[src/rtl/exhaustive_stim_sequencer_pkg.sv]
// exhaustive_stim_sequencer_pkg: shared FSM state type and MISR constants.
//   state_e   : sweep FSM states
//   MISR_POLY : feedback polynomial x^16+x^12+x^5+1
//   MISR_SEED : signature value at reset and at sweep start
package exhaustive_stim_sequencer_pkg;
  typedef enum logic [1:0] {ST_IDLE, ST_SETTLE, ST_SAMPLE, ST_DONE} state_e;
  localparam logic [15:0] MISR_POLY = 16'h1021;
  localparam logic [15:0] MISR_SEED = 16'hFFFF;
endpackage

[src/rtl/exhaustive_stim_sequencer_misr16.sv]
// misr16: 16-bit serial-input signature register.
//   CK     : clock
//   reset  : async active-low reset, loads MISR_SEED
//   seed_i : synchronous seed load, takes priority over shifting
//   en_i   : shift enable
//   d_i    : serial data in
//   sig_o  : current signature
module misr16
  import exhaustive_stim_sequencer_pkg::*;
(
  input  logic        CK,
  input  logic        reset,
  input  logic        seed_i,
  input  logic        en_i,
  input  logic        d_i,
  output logic [15:0] sig_o
);
  logic [15:0] sig_q;
  logic        fb;
  assign fb = sig_q[15] ^ d_i;
  always_ff @(posedge CK or negedge reset)
    if (!reset) sig_q <= MISR_SEED;
    else if (seed_i) sig_q <= MISR_SEED;
    else if (en_i) sig_q <= {sig_q[14:0], 1'b0} ^ (fb ? MISR_POLY : 16'h0000);
  assign sig_o = sig_q;
endmodule

[src/rtl/exhaustive_stim_sequencer.sv]
// exhaustive_stim_sequencer: walks every WIDTH-bit pattern, holds each SETTLE
// cycles, captures the CUT response per pattern and compresses it in a MISR.
//   CK, reset              : clock, async active-low reset
//   start, abort           : begin sweep (IDLE only) / terminate sweep
//   resp_in                : single-bit CUT response
//   golden_sig             : expected signature, compared in DONE
//   pat_out                : stimulus to the CUT
//   busy, done             : sweep in progress / one-cycle completion pulse
//   resp_vec, signature    : captured responses and their MISR signature
//   pass, aborted          : signature match result / sticky abort flag
module exhaustive_stim_sequencer
  import exhaustive_stim_sequencer_pkg::*;
#(
  parameter int WIDTH  = 4,
  parameter int SETTLE = 1
) (
  input  logic                  CK,
  input  logic                  reset,
  input  logic                  start,
  input  logic                  abort,
  input  logic                  resp_in,
  input  logic [15:0]           golden_sig,
  output logic [WIDTH-1:0]      pat_out,
  output logic                  busy,
  output logic                  done,
  output logic [2**WIDTH-1:0]   resp_vec,
  output logic [15:0]           signature,
  output logic                  pass,
  output logic                  aborted
);
  localparam int              N          = 2**WIDTH;
  localparam logic [3:0]      SETTLE_CNT = 4'(SETTLE);
  localparam logic [WIDTH-1:0] LAST      = '1;
  state_e           state_q;
  logic [WIDTH-1:0] pat_out_q;
  logic [3:0]       cnt_q;
  logic [N-1:0]     resp_vec_q;
  logic             busy_q, done_q, pass_q, aborted_q;
  logic             misr_seed, misr_en;
  // The MISR follows the FSM: seeded on an accepted start, shifted on every
  // non-aborted SAMPLE cycle.
  assign misr_seed = (state_q == ST_IDLE) && start;
  assign misr_en   = (state_q == ST_SAMPLE) && !abort;
  misr16 u_misr (
    .CK     (CK),
    .reset  (reset),
    .seed_i (misr_seed),
    .en_i   (misr_en),
    .d_i    (resp_in),
    .sig_o  (signature)
  );
  always_ff @(posedge CK or negedge reset)
    if (!reset) begin
      state_q    <= ST_IDLE;
      pat_out_q  <= '0;
      cnt_q      <= '0;
      resp_vec_q <= '0;
      busy_q     <= 1'b0;
      done_q     <= 1'b0;
      pass_q     <= 1'b0;
      aborted_q  <= 1'b0;
    end else begin
      done_q <= 1'b0;
      case (state_q)
        ST_IDLE:
          if (start) begin
            pat_out_q  <= '0;
            cnt_q      <= SETTLE_CNT;
            resp_vec_q <= '0;
            pass_q     <= 1'b0;
            aborted_q  <= 1'b0;
            busy_q     <= 1'b1;
            state_q    <= ST_SETTLE;
          end
        ST_SETTLE:
          if (abort) begin
            aborted_q <= 1'b1;
            busy_q    <= 1'b0;
            state_q   <= ST_IDLE;
          end else begin
            cnt_q <= cnt_q - 4'd1;
            if (cnt_q == 4'd1) state_q <= ST_SAMPLE;
          end
        ST_SAMPLE:
          if (abort) begin
            aborted_q <= 1'b1;
            busy_q    <= 1'b0;
            state_q   <= ST_IDLE;
          end else begin
            resp_vec_q[pat_out_q] <= resp_in;
            if (pat_out_q == LAST) begin
              busy_q  <= 1'b0;
              done_q  <= 1'b1;
              state_q <= ST_DONE;
            end else begin
              pat_out_q <= pat_out_q + 1'b1;
              cnt_q     <= SETTLE_CNT;
              state_q   <= ST_SETTLE;
            end
          end
        ST_DONE: begin
          pass_q  <= (signature == golden_sig);
          state_q <= ST_IDLE;
        end
      endcase
    end
  assign pat_out  = pat_out_q;
  assign busy     = busy_q;
  assign done     = done_q;
  assign resp_vec = resp_vec_q;
  assign pass     = pass_q;
  assign aborted  = aborted_q;
endmodule
[config.mk]
export PLATFORM = ihp-sg13g2
export DESIGN_NAME = exhaustive_stim_sequencer
export DESIGN_NICKNAME = d
export VERILOG_FILES = /design/src/rtl/exhaustive_stim_sequencer_pkg.sv /design/src/rtl/exhaustive_stim_sequencer_misr16.sv /design/src/rtl/exhaustive_stim_sequencer.sv
export SDC_FILE = /design/constraint.sdc
export NUM_CORES = 1
export LEC_CHECK = 0
export ABC_CLOCK_PERIOD_IN_PS = 900
export BUFFER_PORTS_ARGS = -buffer_cell sg13g2_buf_2
export CORE_UTILIZATION = 35
export DETAILED_ROUTE_END_ITERATION = 7
export GPL_ROUTABILITY_DRIVEN = 0
export HOLD_SLACK_MARGIN = 0.06
export SETUP_SLACK_MARGIN = 0.2
export SYNTH_ARGS = -nofsm -noshare
export SYNTH_HDL_FRONTEND = slang
export SYNTH_HIERARCHICAL = 1
export SYNTH_SLANG_ARGS = --single-unit
[constraint.sdc]
create_clock -name CK -period 0.9 [get_ports CK]
set_input_delay 0.225 -clock CK [delete_from_list [all_inputs] [get_ports CK]]
set_output_delay 0.225 -clock CK [all_outputs]
set_load 0.05 [all_outputs]
==> metrics, run 1 <==
wire per inst=29.92 um; initial antenna violation count=0; Final Setup Violations=47; Synth warnings=4; Iter 0 DRT Violations=305; Layout area overhead=86.58%; CORE AREA=0.01221 sq mm; Crit path required time=1010 ps; via count=2938; CTS buffer count=9; Metal3 WL=5122 um; Worst-path clk slew=50 ps; failing checks=setup timing; clock skew=about 10 ps; synthesis-stage register bit count=46; tap cell count=0; multi-input gate area in the final layout=between 0.002 and 0.0025 sq mm; largest net degree at the start of global routing=9; DR pass1 iterations=4; hold slack=240.8 ps; P_leak=362.3 nW; post-layout minimum cycle time=1077 ps; mapped cell area=0.004365 sq mm; Total Wirelength=14480 um; grt total ovfl=0; die height=about 150 um; crit-path max FO=4; register area=approximately 0.0023 sq mm; Yosys top cell area share=51.62%; Metal4 routed WL=around 1300 um; Synth Instances=around 280; TritonCTS clock tree=built; crit share post-route=119.7%; I/O pin count=61; Overall Global Routing Usage=7.753%; vias in the first global route=2756; first-pass GRT wire length=between 15000 and 20000 um; max_cap viols=0; CP startpoint kind=flop; Max Slew Vio Count=0; Finished Core Util=66.72%; share of cells above drive strength 1=47.11%; Crit Path Class=reg -> reg; Yosys top cell by area=dfrbpq_1; post-synth cell types=28; port buffer count=60; number of fill cells=498; run status=finished, violations left; sequential share of the synthesized area=51.62%; arrival time worst endpoint=1190 ps; Clock Tree Buf Depth=2; Hold Path Class=in -> async; layout net count=around 500; ANT nets after route=0; clk sink count=46; Post-route DRC=0; syn_nets=approximately 300; worst vdd rail ir drop=12.65 mV; HPWL after DPL=just under 8000 um; cell row count=29; Final Hold Vio Count=0; Slew @ Worst Pin=228.4 ps; final setup margin=-177.2 ps; ranking of synthesized cells by area=dfrbpq_1 52%, o21ai_1 7.1%, a21oi_1 6.4%; hold-fix buffers at CTS=0; worst skew pair latency=230 ps; Initial Utilization=between 30% and 40%; diode count=0; Die X=146.7 um; RSZ-0062 raised after global routing=yes; Die Area=0.02152 sq mm; syn_area_per_cell=15.87 sq um; P per Cell Area=a little under 900 mW/mm^2; crit end category=flop; commonest non-fill, non-tap cells in the layout=102 x buf_1, 43 x buf_8, 42 x dfrbpq_2; most common cell after layout, fill and taps aside=buf_1; vias per std cell=6.070; Worst slew margin=between 90% and 100%; R2R setup slack=-180 ps; maximum clock rate=roughly 930 MHz; max-fanout violation count=0; Metal2 wire length=7968 um; H-tree depth=3; Root Buffer=buf_4
[cell type report]
type	count	area share, %
repair buffers	204	40.50
flip-flops and latches	46	28.60
multi-input cells	192	25.93
inverters	27	2.874
clock buffers	13	1.960
clock inverters	2	0.1337
[worst max-delay path: stages (launching register included)]
cell and delay [ps]:
dfrbpq_2 220, buf_8 90, nor2_1 140, buf_1 170, a21oi_1 110, o21ai_1 160
o21ai_1 70
[per-layer routing]
metal | global-route usage, % | vias up | share of wire, %
Metal2 | 21.94 | 1371 | 55
Metal1 | - | 1378 | -
Metal3 | 9.980 | 186 | 35
Metal5 | 0 | - | 0.32
Metal4 | 0.6864 | 3 | 9.3
[where the power goes]
| part | total, mW | internal [mW] | switching, mW |
|---|---|---|---|
| registers | 3.28 | 3.12 | 0.161 |
| logic | 2.99 | 1.57 | 1.42 |
| clock network | 0.912 | 0.425 | 0.487 |
| total | 7.18 | 5.11 | 2.07 |
[cells in the mapped netlist]
cell type and instances:
a21o_1 2, a21oi_1 31, a22oi_1 4, and2_1 5, and4_1 1, buf_1 3, buf_2 5, buf_4 1
buf_8 1, dfrbpq_1 46, inv_1 27, mux2_1 2, mux2_2 1, nand2_1 25, nand2b_1 20, nand2b_2 1
nand3_1 14, nand4_1 3, nor2_1 11, nor2_2 1, nor2b_1 3, nor3_1 7, nor4_1 4, o21ai_1 34
or2_1 2, or4_1 1, xnor2_1 7, xor2_1 13
[path summary, 6_finish.rpt]
path | endpoint | cells past startpoint | start
worst min register to register | resp_vec[1]$_DFFE_PN0P_ | 2 | resp_vec[1]$_DFFE_PN0P_
worst min-delay path | u_misr/sig_o[8]$_DFFE_PN1P_ | 1 | reset
max in group asynchronous | resp_vec[15]$_DFFE_PN0P_ | 3 | reset
worst max register to register | resp_vec[2]$_DFFE_PN0P_ | 6 | pat_out[2]$_DFFE_PN0P_
min in group CK | state_q[1]$_DFFE_PN0P_ | 3 | abort
worst max-delay path | resp_vec[2]$_DFFE_PN0P_ | 6 | pat_out[2]$_DFFE_PN0P_
[cells by family (layout without fill, tap and decap cells)]
| family | after synthesis | count (layout) | share of synthesized area (%) |
|---|---|---|---|
| flops | 46 | 46 | 51.62 |
| buf+inv | 37 | 246 | 5.777 |
| mux | 3 | 3 | 1.288 |
| xor+xnor | 20 | 20 | 6.650 |
| simple gates | 98 | 98 | 19.58 |
| compound gates | 71 | 71 | 15.08 |
[metrics by stage]
step / cell area, sq um / setup WS [ps] / power (mW) / setup TNS, ps / std cells
finish: 8145 / -177.2 / 7.178 / -4383 / 484
global route: 8145 / -231.5 / 7.434 / -6186 / 484
CTS: 7557 / -69.69 / 6.672 / -1367 / 463
detailed placement: 5639 / -99.40 / 4.884 / -2082 / 403
global placement: 5639 / -73.71 / 4.842 / -1807 / 403
floorplan: 4489 / -97.20 / 4.256 / -2088 / 275
[registers in the layout (all words and copies together) (netlist names), 2 cells and up]
signal / cells
state_q: 2
cnt_q: 4
u_misr/sig_o: 16
resp_vec: 16
pat_out: 4
[repair_timing]
item	CTS	global route
resized for setup	179	59
setup buffers	45	21
pin swaps	31	23
gates cloned	0	0
setup endpoints to repair	86	86
Power figures use the tool's default switching activity.
==> run 2: changes to the inputs <==
--- a/config.mk
+++ b/config.mk
@@ -7,11 +7,12 @@
 export LEC_CHECK = 0
 export ABC_CLOCK_PERIOD_IN_PS = 900
 export BUFFER_PORTS_ARGS = -buffer_cell sg13g2_buf_2
-export CORE_UTILIZATION = 35
+export CORE_MARGIN = 18
+export CORE_UTILIZATION = 49
 export DETAILED_ROUTE_END_ITERATION = 7
 export GPL_ROUTABILITY_DRIVEN = 0
 export HOLD_SLACK_MARGIN = 0.06
-export SETUP_SLACK_MARGIN = 0.2
+export PLACE_DENSITY = 0.78
 export SYNTH_ARGS = -nofsm -noshare
 export SYNTH_HDL_FRONTEND = slang
 export SYNTH_HIERARCHICAL = 1
==> metrics, run 2 (synthesis gave the netlist of run 1 again) <==
Layout area overhead=44.02%; final setup margin=-165.3 ps; R2R setup slack=-170 ps; die height=130.4 um; Hold Path Class=in -> reg; largest net degree at the start of global routing=9; arrival time worst endpoint=1170 ps; port buffer count=60; most common cell after layout, fill and taps aside=buf_2; TritonCTS clock tree=built; run status=finished, violations left; ANT nets after route=0; initial antenna violation count=0; failing checks=setup timing; Critical path origin=state_q[0]$_DFFE_PN0P_; Slew @ Worst Pin=between 200 and 300 ps; vias per std cell=slightly above 6; tap cell count=0; post-layout minimum cycle time=~1100 ps; Crit path required time=1000 ps; Iter 0 DRT Violations=184; cell area after layout=0.006287 sq mm; max_cap viols=0; I/O pin count=61; Final Setup Violations=40; max-fanout violation count=0; P_leak=195.5 nW; hold slack=~250 ps; HPWL after DPL=7487 um; Die Area=0.01700 sq mm; Root Buffer=buf_4; Die X=around 130 um; Crit Path Class=reg -> reg; Post-DP Area=0.005479 sq mm; reg-to-reg startpoint=state_q[0]$_DFFE_PN0P_; crit share post-route=118.4%; diode count=0; wire per inst=28.00 um; clock skew=about 14 ps; share of cells above drive strength 1=40.34%; Metal2 wire length=6407 um; crit-path max FO=6; DR pass1 iterations=5; Clock Tree Buf Depth=2; Metal3 WL=4055 um; vias in the first global route=2431; via count=between 2k and 3k; CP startpoint kind=flop; CTS buffer count=9; P per Cell Area=979.7 mW/mm^2; worst vdd rail ir drop=10.34 mV; first-pass GRT wire length=15700 um; placed cells=~390; H-tree depth=3; Hold Crit Start=resp_in; crit end category=flop; worst skew pair latency=240 ps; Final Hold Vio Count=0; commonest non-fill, non-tap cells in the layout=60 x buf_2, 46 x buf_1, 34 x o21ai_1; cell row count=24; layout net count=between 400 and 500; Worst slew margin=89.66%; Post-route DRC=0; Initial Utilization=51.15%; clk sink count=46; maximum clock rate=between 900 and 1000 MHz; Worst-path clk slew=60 ps; CORE AREA=0.008535 sq mm; RSZ-0062 raised after global routing=yes; Max Slew Vio Count=0; Overall Global Routing Usage=between 8 and 9%; final std cells w/o fill=414; grt total ovfl=0; Total Wirelength=11590 um; Setup WS pre-CTS=-153.0 ps; Metal4 routed WL=1091 um
[run 2: cell types whose count changed in the layout (fill, tap and decap cells not counted), moves of 3 or more]
cell      delta
buf_1       -56
buf_2       +28
buf_16      -23
buf_8       -22
dfrbpq_1    +22
dfrbpq_2    -22
inv_4       -14
inv_1        +8
a21oi_1      +6
a21oi_2      -6
inv_2        +6
buf_4        +3
nand2_1      +3
nand2_2      -3
[run 2: timing repair]
item	4_1_cts	5_1_grt
pin swaps	24	20
resized for setup	49	45
hold buffers	0	0
setup endpoints to repair	40	59
setup buffers	9	8
hold endpoints to repair	0	0
[run 2: metrics by stage]
step / power, mW / utilization, % / TNS (ps)
3_5_place_dp: 4.814 / 64.20 / -3098
2_1_floorplan: 4.223 / - / -2081
3_3_place_gp: 4.784 / 64.20 / -1897
6_report: 6.159 / 73.66 / -3981
4_1_cts: 5.911 / 70.92 / -1234
5_1_grt: 6.406 / 73.66 / -6095
[run 2: worst paths after layout]
path                                                     to  depth (start not counted)
worst max-delay path                resp_vec[3]$_DFFE_PN0P_                          7
worst min-delay path               resp_vec[15]$_DFFE_PN0P_                          2
worst max register to register      resp_vec[3]$_DFFE_PN0P_                          7
worst min register to register     resp_vec[10]$_DFFE_PN0P_                          2
max in group asynchronous            pat_out[0]$_DFFE_PN0P_                          2
min in group asynchronous       u_misr/sig_o[3]$_DFFE_PN1P_                          2
[run 2: cell type report]
| class | count | area (sq um) |
|---|---|---|
| Inverter | 27 | 168.7 |
| Sequential cell | 46 | 2290 |
| Multi-Input combinational cell | 192 | 2030 |
| Clock inverter | 2 | 10.89 |
| Clock buffer | 14 | 166.9 |
| Timing Repair Buffer | 133 | 1620 |
| Fill cell | 370 | 2248 |
[run 2: layer usage]
layer | track usage (%) | share of wire [%] | up-vias
Metal3 | 10.95 | 35 | 157
Metal5 | 0 | 0.31 | -
Metal2 | 23.54 | 55 | 1177
Metal4 | 0.05501 | 9.4 | 4
Metal1 | - | - | 1238
[run 2: critical path, cell delays in order, from the launching register on]
cell and delay [ps]:
dfrbpq_2 210, nand2b_2 130, nor2_2 120, buf_8 110
buf_8 70, nand3_1 90, buf_4 110, o21ai_1 90
[run 2: power breakdown]
group | internal, mW | switching (mW) | total, mW
registers | 3.10 | 0.141 | 3.24
clock network | 0.437 | 0.505 | 0.942
logic | 0.872 | 1.11 | 1.98
total | 4.41 | 1.75 | 6.16
